--- src/rtl/branch_ctrl_if.sv ---
// branch_ctrl_if: request, comparator and response signals of the branch
// controller. The slave modport is the controller's view. The master modport
// is the environment's view: the requester, the external comparator and the
// PC-select consumer.
interface branch_ctrl_if #(
    parameter int unsigned XLEN = 32
);
    logic            req_valid;
    logic            req_ready;
    logic [2:0]      req_funct3;
    logic [XLEN-1:0] req_pc;
    logic [XLEN-1:0] req_imm;
    logic [XLEN-1:0] req_rs1;
    logic [XLEN-1:0] req_rs2;

    logic [XLEN-1:0] cmp_a;
    logic [XLEN-1:0] cmp_b;
    logic            cmp_brun;
    logic            cmp_eq;
    logic            cmp_lt;

    logic            resp_valid;
    logic            resp_ready;
    logic            resp_taken;
    logic [XLEN-1:0] resp_next_pc;
    logic            resp_illegal;
    logic            resp_misalign;

    modport slave (
        input  req_valid, req_funct3, req_pc, req_imm, req_rs1, req_rs2,
        input  cmp_eq, cmp_lt, resp_ready,
        output req_ready, cmp_a, cmp_b, cmp_brun,
        output resp_valid, resp_taken, resp_next_pc, resp_illegal, resp_misalign
    );

    modport master (
        output req_valid, req_funct3, req_pc, req_imm, req_rs1, req_rs2,
        output cmp_eq, cmp_lt, resp_ready,
        input  req_ready, cmp_a, cmp_b, cmp_brun,
        input  resp_valid, resp_taken, resp_next_pc, resp_illegal, resp_misalign
    );
endinterface

--- src/rtl/branch_ctrl.sv ---
// branch_ctrl: sequencing controller for the shared branch comparator.
// IDLE accepts and latches a request, CMP presents the operands to the
// external comparator and registers the resolution, RESP holds the result
// until the consumer takes it.
// Optional feature macro: BRANCH_CTRL_STATS_EN adds saturating counters
// stat_branches / stat_taken.
module branch_ctrl #(
    parameter int unsigned XLEN = 32
) (
    input  logic         clk,
    input  logic         rst_n,
    branch_ctrl_if.slave bus
`ifdef BRANCH_CTRL_STATS_EN
    ,
    output logic [31:0]  stat_branches,
    output logic [31:0]  stat_taken
`endif
);

    typedef enum logic [1:0] {
        IDLE,
        CMP,
        RESP
    } state_t;

    state_t          state;
    logic [2:0]      funct3_q;
    logic [XLEN-1:0] pc_q;
    logic [XLEN-1:0] imm_q;

    logic [XLEN-1:0] target;
    logic [XLEN-1:0] seq_pc;
    logic            taken;
    logic            illegal;

    // Resolve taken/illegal from the latched funct3 and the live comparator results
    always_comb begin
        target  = pc_q + imm_q;
        seq_pc  = pc_q + XLEN'(4);
        taken   = 1'b0;
        illegal = 1'b0;
        case (funct3_q)
            3'b000:  taken = bus.cmp_eq;
            3'b001:  taken = !bus.cmp_eq;
            3'b100:  taken = bus.cmp_lt;
            3'b101:  taken = !bus.cmp_lt;
            3'b110:  taken = bus.cmp_lt;
            3'b111:  taken = !bus.cmp_lt;
            default: illegal = 1'b1;
        endcase
    end

    // Controller FSM with registered handshake, comparator and response outputs.
    // req_ready is registered, so it rises on the first edge after reset release.
    always_ff @(posedge clk or negedge rst_n) begin
        if (!rst_n) begin
            state             <= IDLE;
            funct3_q          <= '0;
            pc_q              <= '0;
            imm_q             <= '0;
            bus.req_ready     <= 1'b0;
            bus.cmp_a         <= '0;
            bus.cmp_b         <= '0;
            bus.cmp_brun      <= 1'b0;
            bus.resp_valid    <= 1'b0;
            bus.resp_taken    <= 1'b0;
            bus.resp_next_pc  <= '0;
            bus.resp_illegal  <= 1'b0;
            bus.resp_misalign <= 1'b0;
        end else begin
            case (state)
                IDLE: begin
                    bus.req_ready <= 1'b1;
                    if (bus.req_valid && bus.req_ready) begin
                        funct3_q      <= bus.req_funct3;
                        pc_q          <= bus.req_pc;
                        imm_q         <= bus.req_imm;
                        bus.cmp_a     <= bus.req_rs1;
                        bus.cmp_b     <= bus.req_rs2;
                        bus.cmp_brun  <= (bus.req_funct3[2:1] == 2'b10);
                        bus.req_ready <= 1'b0;
                        state         <= CMP;
                    end
                end
                CMP: begin
                    bus.resp_taken    <= taken;
                    bus.resp_next_pc  <= taken ? target : seq_pc;
                    bus.resp_illegal  <= illegal;
                    bus.resp_misalign <= taken && (target[1:0] != 2'b00);
                    bus.resp_valid    <= 1'b1;
                    bus.cmp_brun      <= 1'b0;
                    state             <= RESP;
                end
                RESP: begin
                    if (bus.resp_ready) begin
                        bus.resp_valid <= 1'b0;
                        bus.req_ready  <= 1'b1;
                        state          <= IDLE;
                    end
                end
                default: begin
                    state <= IDLE;
                end
            endcase
        end
    end

`ifdef BRANCH_CTRL_STATS_EN
    // Saturating counts of completed response handshakes and taken resolutions
    always_ff @(posedge clk or negedge rst_n) begin
        if (!rst_n) begin
            stat_branches <= '0;
            stat_taken    <= '0;
        end else if (bus.resp_valid && bus.resp_ready) begin
            if (stat_branches != '1) begin
                stat_branches <= stat_branches + 32'd1;
            end
            if (bus.resp_taken && (stat_taken != '1)) begin
                stat_taken <= stat_taken + 32'd1;
            end
        end
    end
`endif

endmodule

--- src/flat_wrapper.sv ---
// flat-port wrapper written by rule: the top's interface ports become plain ports
module branch_ctrl_flat 
#(
    parameter int unsigned XLEN = 32
)
  (clk, rst_n, bus_req_valid, bus_req_funct3, bus_req_pc, bus_req_imm, bus_req_rs1, bus_req_rs2, bus_cmp_eq, bus_cmp_lt, bus_resp_ready, bus_req_ready, bus_cmp_a, bus_cmp_b, bus_cmp_brun, bus_resp_valid, bus_resp_taken, bus_resp_next_pc, bus_resp_illegal, bus_resp_misalign);
  branch_ctrl_if #(.XLEN(XLEN)) bus_i ();
  input  logic clk;
  input  logic rst_n;
  input wire logic [$bits(bus_i.req_valid)-1:0] bus_req_valid;
  input wire logic [$bits(bus_i.req_funct3)-1:0] bus_req_funct3;
  input wire logic [$bits(bus_i.req_pc)-1:0] bus_req_pc;
  input wire logic [$bits(bus_i.req_imm)-1:0] bus_req_imm;
  input wire logic [$bits(bus_i.req_rs1)-1:0] bus_req_rs1;
  input wire logic [$bits(bus_i.req_rs2)-1:0] bus_req_rs2;
  input wire logic [$bits(bus_i.cmp_eq)-1:0] bus_cmp_eq;
  input wire logic [$bits(bus_i.cmp_lt)-1:0] bus_cmp_lt;
  input wire logic [$bits(bus_i.resp_ready)-1:0] bus_resp_ready;
  output wire logic [$bits(bus_i.req_ready)-1:0] bus_req_ready;
  output wire logic [$bits(bus_i.cmp_a)-1:0] bus_cmp_a;
  output wire logic [$bits(bus_i.cmp_b)-1:0] bus_cmp_b;
  output wire logic [$bits(bus_i.cmp_brun)-1:0] bus_cmp_brun;
  output wire logic [$bits(bus_i.resp_valid)-1:0] bus_resp_valid;
  output wire logic [$bits(bus_i.resp_taken)-1:0] bus_resp_taken;
  output wire logic [$bits(bus_i.resp_next_pc)-1:0] bus_resp_next_pc;
  output wire logic [$bits(bus_i.resp_illegal)-1:0] bus_resp_illegal;
  output wire logic [$bits(bus_i.resp_misalign)-1:0] bus_resp_misalign;
  assign bus_i.req_valid = bus_req_valid;
  assign bus_i.req_funct3 = bus_req_funct3;
  assign bus_i.req_pc = bus_req_pc;
  assign bus_i.req_imm = bus_req_imm;
  assign bus_i.req_rs1 = bus_req_rs1;
  assign bus_i.req_rs2 = bus_req_rs2;
  assign bus_i.cmp_eq = bus_cmp_eq;
  assign bus_i.cmp_lt = bus_cmp_lt;
  assign bus_i.resp_ready = bus_resp_ready;
  assign bus_req_ready = bus_i.req_ready;
  assign bus_cmp_a = bus_i.cmp_a;
  assign bus_cmp_b = bus_i.cmp_b;
  assign bus_cmp_brun = bus_i.cmp_brun;
  assign bus_resp_valid = bus_i.resp_valid;
  assign bus_resp_taken = bus_i.resp_taken;
  assign bus_resp_next_pc = bus_i.resp_next_pc;
  assign bus_resp_illegal = bus_i.resp_illegal;
  assign bus_resp_misalign = bus_i.resp_misalign;
  branch_ctrl #(.XLEN(XLEN)) u_core (.clk(clk), .rst_n(rst_n), .bus(bus_i));
endmodule
--- config.mk ---
export PLATFORM = asap7
export DESIGN_NAME = branch_ctrl_flat
export DESIGN_NICKNAME = d
export VERILOG_FILES = /design/src/rtl/branch_ctrl_if.sv /design/src/rtl/branch_ctrl.sv /design/src/flat_wrapper.sv
export SDC_FILE = /design/constraint.sdc
export NUM_CORES = 1
export LEC_CHECK = 0
export BUFFER_PORTS_ARGS = -buffer_cell BUFx2_ASAP7_75t_R
export CORE_ASPECT_RATIO = 0.8
export CORE_MARGIN = 1
export CORE_UTILIZATION = 40
export CORNER = TC
export CTS_BUF_LIST = BUFx4_ASAP7_75t_R BUFx8_ASAP7_75t_R
export DETAILED_ROUTE_END_ITERATION = 12
export PLACE_DENSITY = 0.59
export RECOVER_POWER = 25
export SYNTH_ARGS = -nofsm -noshare
export SYNTH_HDL_FRONTEND = slang
export SYNTH_SLANG_ARGS = --single-unit
--- constraint.sdc ---
# times in ps, capacitances in fF
create_clock -name clk -period 620 [get_ports clk]
set_clock_uncertainty 20 [all_clocks]
set_input_delay 124 -clock clk [delete_from_list [all_inputs] [get_ports clk]]
set_output_delay 124 -clock clk [all_outputs]
set_load 10 [all_outputs]
==> out/results.ini, run 1 <==
[status]
status = finished, violations left
violations = slew limit

[cts]
cts_tree = done
clock_sinks = 171
clock_latency_ps = 68
cts_setup_buffers = 0
clockBufferDepth = 2
path_clk_slew_ps = 19
cts-root-buf = BUFx8
cts_hold_buffers = 0
cts_max_level = 4
cts_buffers = 17
cts_resized = 0

[yosys]
async_reset_ff_share_pct = 100
synthCells = 1085
netlist_area_um2 = 152
yosys.area_share.simple_pct = 18.3
dominantRegCellSynth = DFFASRHQNx1
synth_comb_area_leader = compound AO/OA/AOI/OAI gates
ys_warn_count = 1
yosysSeqAreaShare_pct = 42.8
ys_seq_elements = 171
syn_avg_cell_area_um2 = 0.140
synth_fa_ha_area_share_pct = 2.30
synth_compound_area_share_pct = 21.3
synthXorXnorAreaFrac_pct = 7.84
synth_cell_types = 44

[worst_setup_path]
end_kind = flop
cp_slowest_cell = DFFASRHQNx1
crit_type = reg2reg
cp_top_family = simple AND/OR/NAND/NOR gates
crit_fanout = 10
r2r-start = u_core.pc_q[2]$_DFFE_PN0P_
ff2ff_path_depth = 8
cp_data_required_time_ps = 647
path_cells = OR5x1, OR4x2, OR3x2, OR4x1, XNOR2x1, OA21x2, AO22x1, AOI211x1
cpPeakStageDelay_ps = 93
timing.rr.end = u_core.bus.resp_next_pc[30]$_DFFE_PN0P_
arrival_ps = 497
cp.buffers_inverters = 0
cp-start-kind = flop
r2r_setup_slack_ps = 150

[power_and_ir_drop]
irDropWorstVdd_uv = 5120
p_leak_nw = 120
power_density_nw_per_um2 = 14900

[sta]
final.setup.tns_ps = 0
maxSlewViolCount = 174
maxSlewHeadroom_pct = -31.8
finalSetupViolations = 0
rsz0062_at_grt = false
fmax_mhz = 2130
period_minus_slack_ps = 470
worst_pin_slew_ps = 422
whs_ps = 36.4
finalCritPeriodShare_pct = 75.9
hold_viol = 0

[final_layout]
final_cell_mix = BUFx2 (239), AO21x1 (173), DFFASRHQNx1 (171), TIEHIx1 (171), INVx1 (126)
multi_input_area_um2 = 75.5
antenna_cells = 0
layout_commonest_cell = BUFx2
syn2layout_area_growth_pct = 18.7
drive_gt1_share_pct = 39.6
num-nets-final = 1582
n_fill_cell = 2030
final-seq-area_um2 = 64.8

[global_route]
overflow = 0
grt_pass1_vias = 9985
grt_pass1_wl_um = 5410
track_usage_pct = 9.23
grt_max_degree = 96

[die]
die_height_um = 19.4
pin_count = 239
fp-row-count = 64
die_area_um2 = 461
start_util_pct = 40.4
die_w_um = 23.8
placeableCoreArea_um2 = 375

[detailed_routing]
drc = 0
drtIter0Drc = 271
dr.pass1.iters = 4
routed_wl_um = 3520
wire_per_inst_um = 2.22
viasPerCell = 6.94
num_vias = 10995
postRouteAntennaNets = 0

[place]
hpwlAfterDp_um = 2620
port_buffers = 238
routabilityCongestion = 0.572

[min_path]
min_path_cells = 1
min_to = u_core.bus.resp_illegal$_DFFE_PN0P_
hp-start = u_core.bus.resp_illegal$_DFFE_PN0P_
min_path_type = reg2reg

[flow_run]
max-cap-violations = 0

==> logic make-up after synthesis <==
family | Yosys count
AND/OR/NAND/NOR | 308
other | 1
flip-flops | 171
buffers and inverters | 203
adder cells (fa/ha/maj) | 26
AO/OA/AOI/OAI | 302
XOR/XNOR | 74
==> report_power, final <==
part / leakage [nW] / internal [mW] / switching (mW)
registers: 29.4 / 0.553 / 0.181
logic: 85.1 / 0.738 / 0.971
clock network: 5.97 / 0.123 / 0.121
==> layout make-up <==
| type | count | area share (%) |
|---|---|---|
| multi-input combinational | 710 | 41.9 |
| sequential | 171 | 36.0 |
| timing repair buffer | 246 | 10.1 |
| tie | 171 | 4.15 |
| inverter | 127 | 3.11 |
| clock buffer | 22 | 2.10 |
| tap | 128 | 2.07 |
| clock inverter | 10 | 0.543 |
==> metrics by stage <==
stage	util, %	cell area [µm²]	power (mW)	setup WS, ps	cells
6_report	48.0	180	2.69	150	1585
3_3_place_gp	46.8	175	2.45	154	1553
5_1_grt	48.0	180	2.78	135	1585
2_1_floorplan	-	159	2.22	189	1255
4_1_cts	48.0	180	2.70	151	1585
3_5_place_dp	46.8	175	2.45	150	1553
==> layer usage <==
layer / vias to the layer above / part of all wire, % / track usage [%] / routed length, µm
M7: - / 0 / 0 / 0
M6: 0 / 0 / 0 / 0
M5: 2 / 6.4 / 3.80 / 225
M4: 211 / 8.3 / 3.44 / 292
M3: 594 / 45 / 16.8 / 1600
M2: 6048 / 40 / 21.7 / 1410
M1: 4140 / - / - / -
==> state kept, by name, summed over array words and instances, names as in the netlist <==
signal,flops
u_core.bus.resp_illegal,1
u_core.bus.resp_valid,1
u_core.bus.cmp_b,32
u_core.imm_q,32
u_core.bus.resp_misalign,1
u_core.bus.req_ready,1
u_core.bus.resp_taken,1
u_core.pc_q,32
u_core.funct3_q,3
u_core.bus.resp_next_pc,32
u_core.bus.cmp_brun,1
u_core.bus.cmp_a,32
u_core.state,2
==> cells in the mapped netlist (13+ instances only) <==
library cell  instances  area (µm²)
NOR2x1               68        5.95
AND4x1               13        1.33
BUFx2                71        5.18
OA211x2              14        1.63
OR3x1                32        2.80
AND3x1               14        1.22
MAJx2                25        3.28
NAND2x1              36        3.15
AND2x2               99        8.66
INVx1               127        5.55
DFFASRHQNx1         171        64.8
XOR2x2               42        6.74
AO21x1              173        15.1
OR2x2                26        2.27
XNOR2x2              31        4.97
OAI21x1              19        2.22
OA21x2               37        3.78
==> how the worst max path moves through the flow <==
stage | from | to | slack, ps | cells after the start
floorplan | u_core.pc_q[5]$_DFFE_PN0P_ | u_core.bus.resp_next_pc[30]$_DFFE_PN0P_ | 189 | 9
global placement | u_core.pc_q[2]$_DFFE_PN0P_ | u_core.bus.resp_next_pc[30]$_DFFE_PN0P_ | 154 | 8
detailed placement | u_core.pc_q[2]$_DFFE_PN0P_ | u_core.bus.resp_next_pc[30]$_DFFE_PN0P_ | 150 | 8
CTS | u_core.pc_q[2]$_DFFE_PN0P_ | u_core.bus.resp_next_pc[30]$_DFFE_PN0P_ | 151 | 8
global route | u_core.pc_q[2]$_DFFE_PN0P_ | u_core.bus.resp_next_pc[30]$_DFFE_PN0P_ | 135 | 8
finish | u_core.pc_q[2]$_DFFE_PN0P_ | u_core.bus.resp_next_pc[30]$_DFFE_PN0P_ | 150 | 8
Note: power is estimated with default switching activity, not from simulation.
==> run 2: changes to the inputs <==
--- a/config.mk
+++ b/config.mk
@@ -12,7 +12,7 @@
 export CORNER = TC
 export CTS_BUF_LIST = BUFx4_ASAP7_75t_R BUFx8_ASAP7_75t_R
 export DETAILED_ROUTE_END_ITERATION = 12
-export PLACE_DENSITY = 0.59
+export PLACE_DENSITY = 0.61
 export RECOVER_POWER = 25
 export SYNTH_ARGS = -nofsm -noshare
 export SYNTH_HDL_FRONTEND = slang
==> constraint.sdc (replaced) <==
# times in ps, capacitances in fF
create_clock -name clk -period 420 [get_ports clk]
set_clock_uncertainty 20 [all_clocks]
set_input_delay 84 -clock clk [delete_from_list [all_inputs] [get_ports clk]]
set_output_delay 84 -clock clk [all_outputs]
set_load 10 [all_outputs]
==> run 2 against run 1 <==
  * The run still ends with slew limit unresolved
  * Die area is the same
  * Sequential power grew 34%
  * Sequential cell count is the same
  * Setup slack lost 140 ps
  * Final area grew 3.5%
  * Power grew 53%
  * First-iteration DRC count shrank 7.4%
  * Worst hold slack lost 21 ps
  * Combinational power grew 63%
  * Global-route usage grew 0.44 points
  * Clock-buffer cell count grew 2
  * Routed wire length grew 4.2%
  * Critical path type unchanged
  * Largest cell class unchanged
==> out/results.ini, run 2 (synthesized netlist as in run 1, its figures left out) <==
[sta]
hold_viol = 0
worst_pin_slew_ps = 323
period_minus_slack_ps = 409
finalCritPeriodShare_pct = 97.3
maxSlewHeadroom_pct = -0.976
whs_ps = 15.8
maxSlewViolCount = 17
rsz0062_at_grt = false
finalSetupViolations = 0
fmax_mhz = 2450

[die]
die_height_um = 19.4
die_area_um2 = 461
start_util_pct = 40.4
fp-row-count = 64
pin_count = 239
placeableCoreArea_um2 = 375
die_w_um = 23.8

[place]
hpwlAfterDp_um = 2830
port_buffers = 238
routabilityCongestion = 0.586
placed_cells_incl_taps = 1618

[global_route]
grt_max_degree = 78
track_usage_pct = 9.67
grt_pass1_wl_um = 5650
overflow = 0
grt_pass1_vias = 10391

[min_path]
min_path_type = in2reg

[final_layout]
drive_gt1_share_pct = 42.6
num-nets-final = 1651
layout_commonest_cell = BUFx2
antenna_cells = 0
n_fill_cell = 2068
final-seq-area_um2 = 64.8
finish.utilization_pct = 49.7
finalNonFillerCells = 1653
syn2layout_area_growth_pct = 22.9
multi_input_area_um2 = 75.7
final_cell_mix = BUFx2 (241), AO21x1 (172), DFFASRHQNx1 (171), TIEHIx1 (171), INVx1 (124)

[worst_setup_path]
r2r_setup_slack_ps = 11
crit_fanout = 5
cp-start-kind = flop
crit_type = reg2reg
cp_data_required_time_ps = 461
arrival_ps = 450
end_kind = flop

[power_and_ir_drop]
p_leak_nw = 130
irDropWorstVdd_uv = 8450
power_density_nw_per_um2 = 22100

[cts]
cts_buffers = 17
clockBufferDepth = 2
cts_tree = done
path_clk_slew_ps = 18
cts_max_level = 4
clock_sinks = 171
cts-root-buf = BUFx8
clock_latency_ps = 67

[detailed_routing]
dr_wl_m4_um = 336
postRouteAntennaNets = 0
top_layer_used = M5
viasPerCell = 6.96
wire_per_inst_um = 2.22
drc = 0
drt-m2-wl_um = 1490
route.m3.wl_um = 1630
drtIter0Drc = 251
dr.pass1.iters = 3
num_vias = 11497
routed_wl_um = 3670

[status]
violations = slew limit
status = finished, violations left

[flow_run]
max-cap-violations = 0

## run 2: cell count changes in the layout (fill, tap and decap cells not counted), moves of 2 or more
cell / before / now
BUFx4: 1 / 4
INVx1: 126 / 124
INVx2: 4 / 6
BUFx6f: 2 / 8
INVx3: 3 / 0
BUFx3: 5 / 65
BUFx2: 239 / 241
INVx4: 2 / 4
## run 2: area by class of cell
type                    instances  share of cell area [%]
clock buffers                  24                    2.10
flip-flops and latches        171                    34.8
well taps                     128                    2.00
multi-input cells             710                    40.6
tie cells                     171                    4.01
repair buffers                315                    13.2
clock inverters                 7                   0.266
inverters                     127                    3.02
## run 2: critical path, stage by stage (launching register included)
cell         delay (ps)
DFFASRHQNx1          78
XNOR2x2              49
OR4x1                41
OA221x2              41
OA211x2              43
OR2x2                30
AO221x1              34
OR5x1                45
AND3x1               17
## run 2: power by group
group	switching, mW	internal, mW
registers	0.164	0.815
clock network	0.172	0.183
logic	1.58	1.21
total	1.92	2.20
## run 2: per-layer routing
metal | vias up | global-route usage, %
M7 | - | 0
M6 | 0 | 0
M5 | 0 | 3.80
M4 | 203 | 3.32
M3 | 673 | 17.1
M2 | 6344 | 23.8
M1 | 4277 | -
## run 2: final timing paths
check / cells past startpoint / to / startpoint
max: 8 / u_core.bus.resp_next_pc[31]$_DFFE_PN0P_ / u_core.imm_q[4]$_DFFE_PN0P_
min: 2 / u_core.imm_q[3]$_DFFE_PN0P_ / bus_req_imm[3]
max reg2reg: 8 / u_core.bus.resp_next_pc[31]$_DFFE_PN0P_ / u_core.imm_q[4]$_DFFE_PN0P_
min reg2reg: 1 / u_core.bus.resp_illegal$_DFFE_PN0P_ / u_core.bus.resp_illegal$_DFFE_PN0P_
max in group asynchronous: 3 / u_core.bus.cmp_a[25]$_DFFE_PN0P_ / rst_n
min in group asynchronous: 2 / u_core.bus.resp_next_pc[12]$_DFFE_PN0P_ / rst_n
## run 2: repair_timing
| item | CTS | global route |
|---|---|---|
| setup buffers | 0 | 3 |
| endpoints found under the setup margin | 1 | 1 |
| hold endpoints to repair | 0 | 2 |
| pin swaps | 0 | 5 |
| cloned | 0 | 0 |
| resized for setup | 1 | 3 |
| hold buffers | 0 | 1 |
## run 2: through the flow
stage	instance area (µm²)	setup TNS [ps]	power, mW	setup slack, ps
global route	186	0	4.27	4.39
detailed placement	182	0	3.77	3.75
finish	186	0	4.12	11.4
global placement	182	0	3.75	5.72
floorplan	159	-13.4	3.29	-10.9
CTS	186	0	4.13	0.232
==> run 3: changes to the inputs <==
--- a/config.mk
+++ b/config.mk
@@ -12,7 +12,7 @@
 export CORNER = TC
 export CTS_BUF_LIST = BUFx4_ASAP7_75t_R BUFx8_ASAP7_75t_R
 export DETAILED_ROUTE_END_ITERATION = 12
-export PLACE_DENSITY = 0.61
+export PLACE_DENSITY = 0.74
 export RECOVER_POWER = 25
 export SYNTH_ARGS = -nofsm -noshare
 export SYNTH_HDL_FRONTEND = slang
==> run 3 against run 2 <==
  * Combinational power barely moved
  * Sequential share of layout area barely moved
  * Non-clock buffer count fell by 2
  * Worst hold slack got worse by 2.1 ps
  * Clock power barely moved
  * Utilization barely moved
  * The run now ends clean
  * Sequential power barely moved
==> out/results.ini, run 3 (synthesized netlist as in run 1, its figures left out) <==
[global_route]
track_usage_pct = 9.39
overflow = 0
grt_max_degree = 78
grt_pass1_wl_um = 5520
grt_pass1_vias = 10444

[worst_setup_path]
cp-start-kind = flop
crit_fanout = 4
arrival_ps = 441
crit_type = reg2reg
end_kind = flop
cp_data_required_time_ps = 449

[sta]
finalCritPeriodShare_pct = 98.1
fin_ws_ps = 8.16
period_minus_slack_ps = 412
whs_ps = 13.6
finalSetupViolations = 0
maxSlewHeadroom_pct = 5.21
worst_pin_slew_ps = 303
hold_viol = 0
maxSlewViolCount = 0
fmax_mhz = 2430

[final_layout]
syn2layout_area_growth_pct = 23.0
n_fill_cell = 1916
drive_gt1_share_pct = 42.5
antenna_cells = 0
layout_commonest_cell = BUFx2
num-nets-final = 1649
final_cell_mix = BUFx2 (241), AO21x1 (172), DFFASRHQNx1 (171), TIEHIx1 (171), INVx1 (125)

[cts]
cts-root-buf = BUFx8
cts_buffers = 17
clockBufferDepth = 2
path_clk_slew_ps = 20
clock_latency_ps = 69
cts_max_level = 4
cts_tree = done
clock_sinks = 171

[die]
placeableCoreArea_um2 = 375
die_w_um = 23.8
pin_count = 239
die_area_um2 = 461
fp-row-count = 64
start_util_pct = 40.4
die_height_um = 19.4

[detailed_routing]
dr.pass1.iters = 4
routed_wl_um = 3560
drtIter0Drc = 241
viasPerCell = 6.91
wire_per_inst_um = 2.15
dr_wl_m4_um = 388
route.m3.wl_um = 1610
postRouteAntennaNets = 0
drc = 0
drt-m2-wl_um = 1370
num_vias = 11420

[place]
port_buffers = 238
routabilityCongestion = 0.594
hpwlAfterDp_um = 2770
post-place-ws_ps = 3.15

[power_and_ir_drop]
irDropWorstVdd_uv = 8780
p_leak_nw = 129
power_density_nw_per_um2 = 22000

[min_path]
min_path_type = in2reg

[status]
status = finished clean

[flow_run]
max-cap-violations = 0

==> run 3: cell count changes in the layout (fill, tap and decap cells not counted), sizes merged <==
cell	before	now
CKINVDC	0	2
BUF	339	330
INV	134	140
==> run 3: cell type report <==
type | count | area, µm² | share of cell area [%]
timing repair buffer | 313 | 24.5 | 13.1
tap | 128 | 3.73 | 2.00
sequential | 171 | 64.8 | 34.8
clock buffer | 17 | 2.97 | 1.59
tie | 171 | 7.48 | 4.01
multi-input combinational | 710 | 75.6 | 40.5
clock inverter | 15 | 1.85 | 0.993
inverter | 127 | 5.61 | 3.01
==> run 3: worst paths after layout <==
path | startpoint | end | slack [ps] | depth (start not counted)
setup / recovery | u_core.pc_q[1]$_DFFE_PN0P_ | u_core.bus.resp_next_pc[28]$_DFFE_PN0P_ | 8 | 10
hold / removal | bus_req_imm[29] | u_core.imm_q[29]$_DFFE_PN0P_ | 14 | 2
setup reg to reg | u_core.pc_q[1]$_DFFE_PN0P_ | u_core.bus.resp_next_pc[28]$_DFFE_PN0P_ | 8 | 10
hold reg to reg | u_core.bus.resp_next_pc[14]$_DFFE_PN0P_ | u_core.bus.resp_next_pc[14]$_DFFE_PN0P_ | 36 | 1
max in group asynchronous | rst_n | u_core.bus.resp_next_pc[8]$_DFFE_PN0P_ | 154 | 3
min in group asynchronous | rst_n | u_core.bus.resp_next_pc[25]$_DFFE_PN0P_ | 45 | 2
==> run 3: power by group <==
group / leakage (nW) / switching (mW) / internal [mW]
sequential: 29.4 / 0.167 / 0.813
combinational: 94.1 / 1.58 / 1.20
clock: 5.78 / 0.197 / 0.157
total: 129 / 1.94 / 2.17
==> run 3: timing repair <==
item | CTS | global route
pin swaps | 0 | 0
hold buffers | 1 | 0
setup buffers | 0 | 3
hold endpoints to repair | 2 | 0
gates resized for setup | 1 | 2
endpoints found under the setup margin | 1 | 2
==> run 3: through the flow <==
step / instance area [µm²] / utilization, % / cells / power, mW / TNS, ps
finish: 186 / 49.7 / 1652 / 4.11 / 0
global route: 186 / 49.7 / 1652 / 4.25 / -1.13
floorplan: 159 / - / 1255 / 3.29 / -13.4
global placement: 181 / 48.4 / 1616 / 3.73 / 0
detailed placement: 181 / 48.4 / 1616 / 3.75 / 0
CTS: 186 / 49.7 / 1649 / 4.11 / 0
==> run 3: worst max-delay path, stage by stage (launching register included) <==
cell and delay [ps]:
DFFASRHQNx1 67, INVx2 18, FAx1 27, MAJx2 35, MAJx2 29, OA211x2 40, NOR3x1 20, AO21x2 30
AND5x1 47, OA211x2 30, OA31x2 28
==> run 3: routing by layer <==
| metal | vias up | track usage (%) | part of all wire, % |
|---|---|---|---|
| M1 | 4275 | - | - |
| M2 | 6215 | 22.7 | 39 |
| M3 | 748 | 17.0 | 45 |
| M4 | 180 | 3.46 | 11 |
| M5 | 2 | 3.29 | 5.2 |
| M6 | 0 | 0 | 0 |
| M7 | - | 0 | 0 |
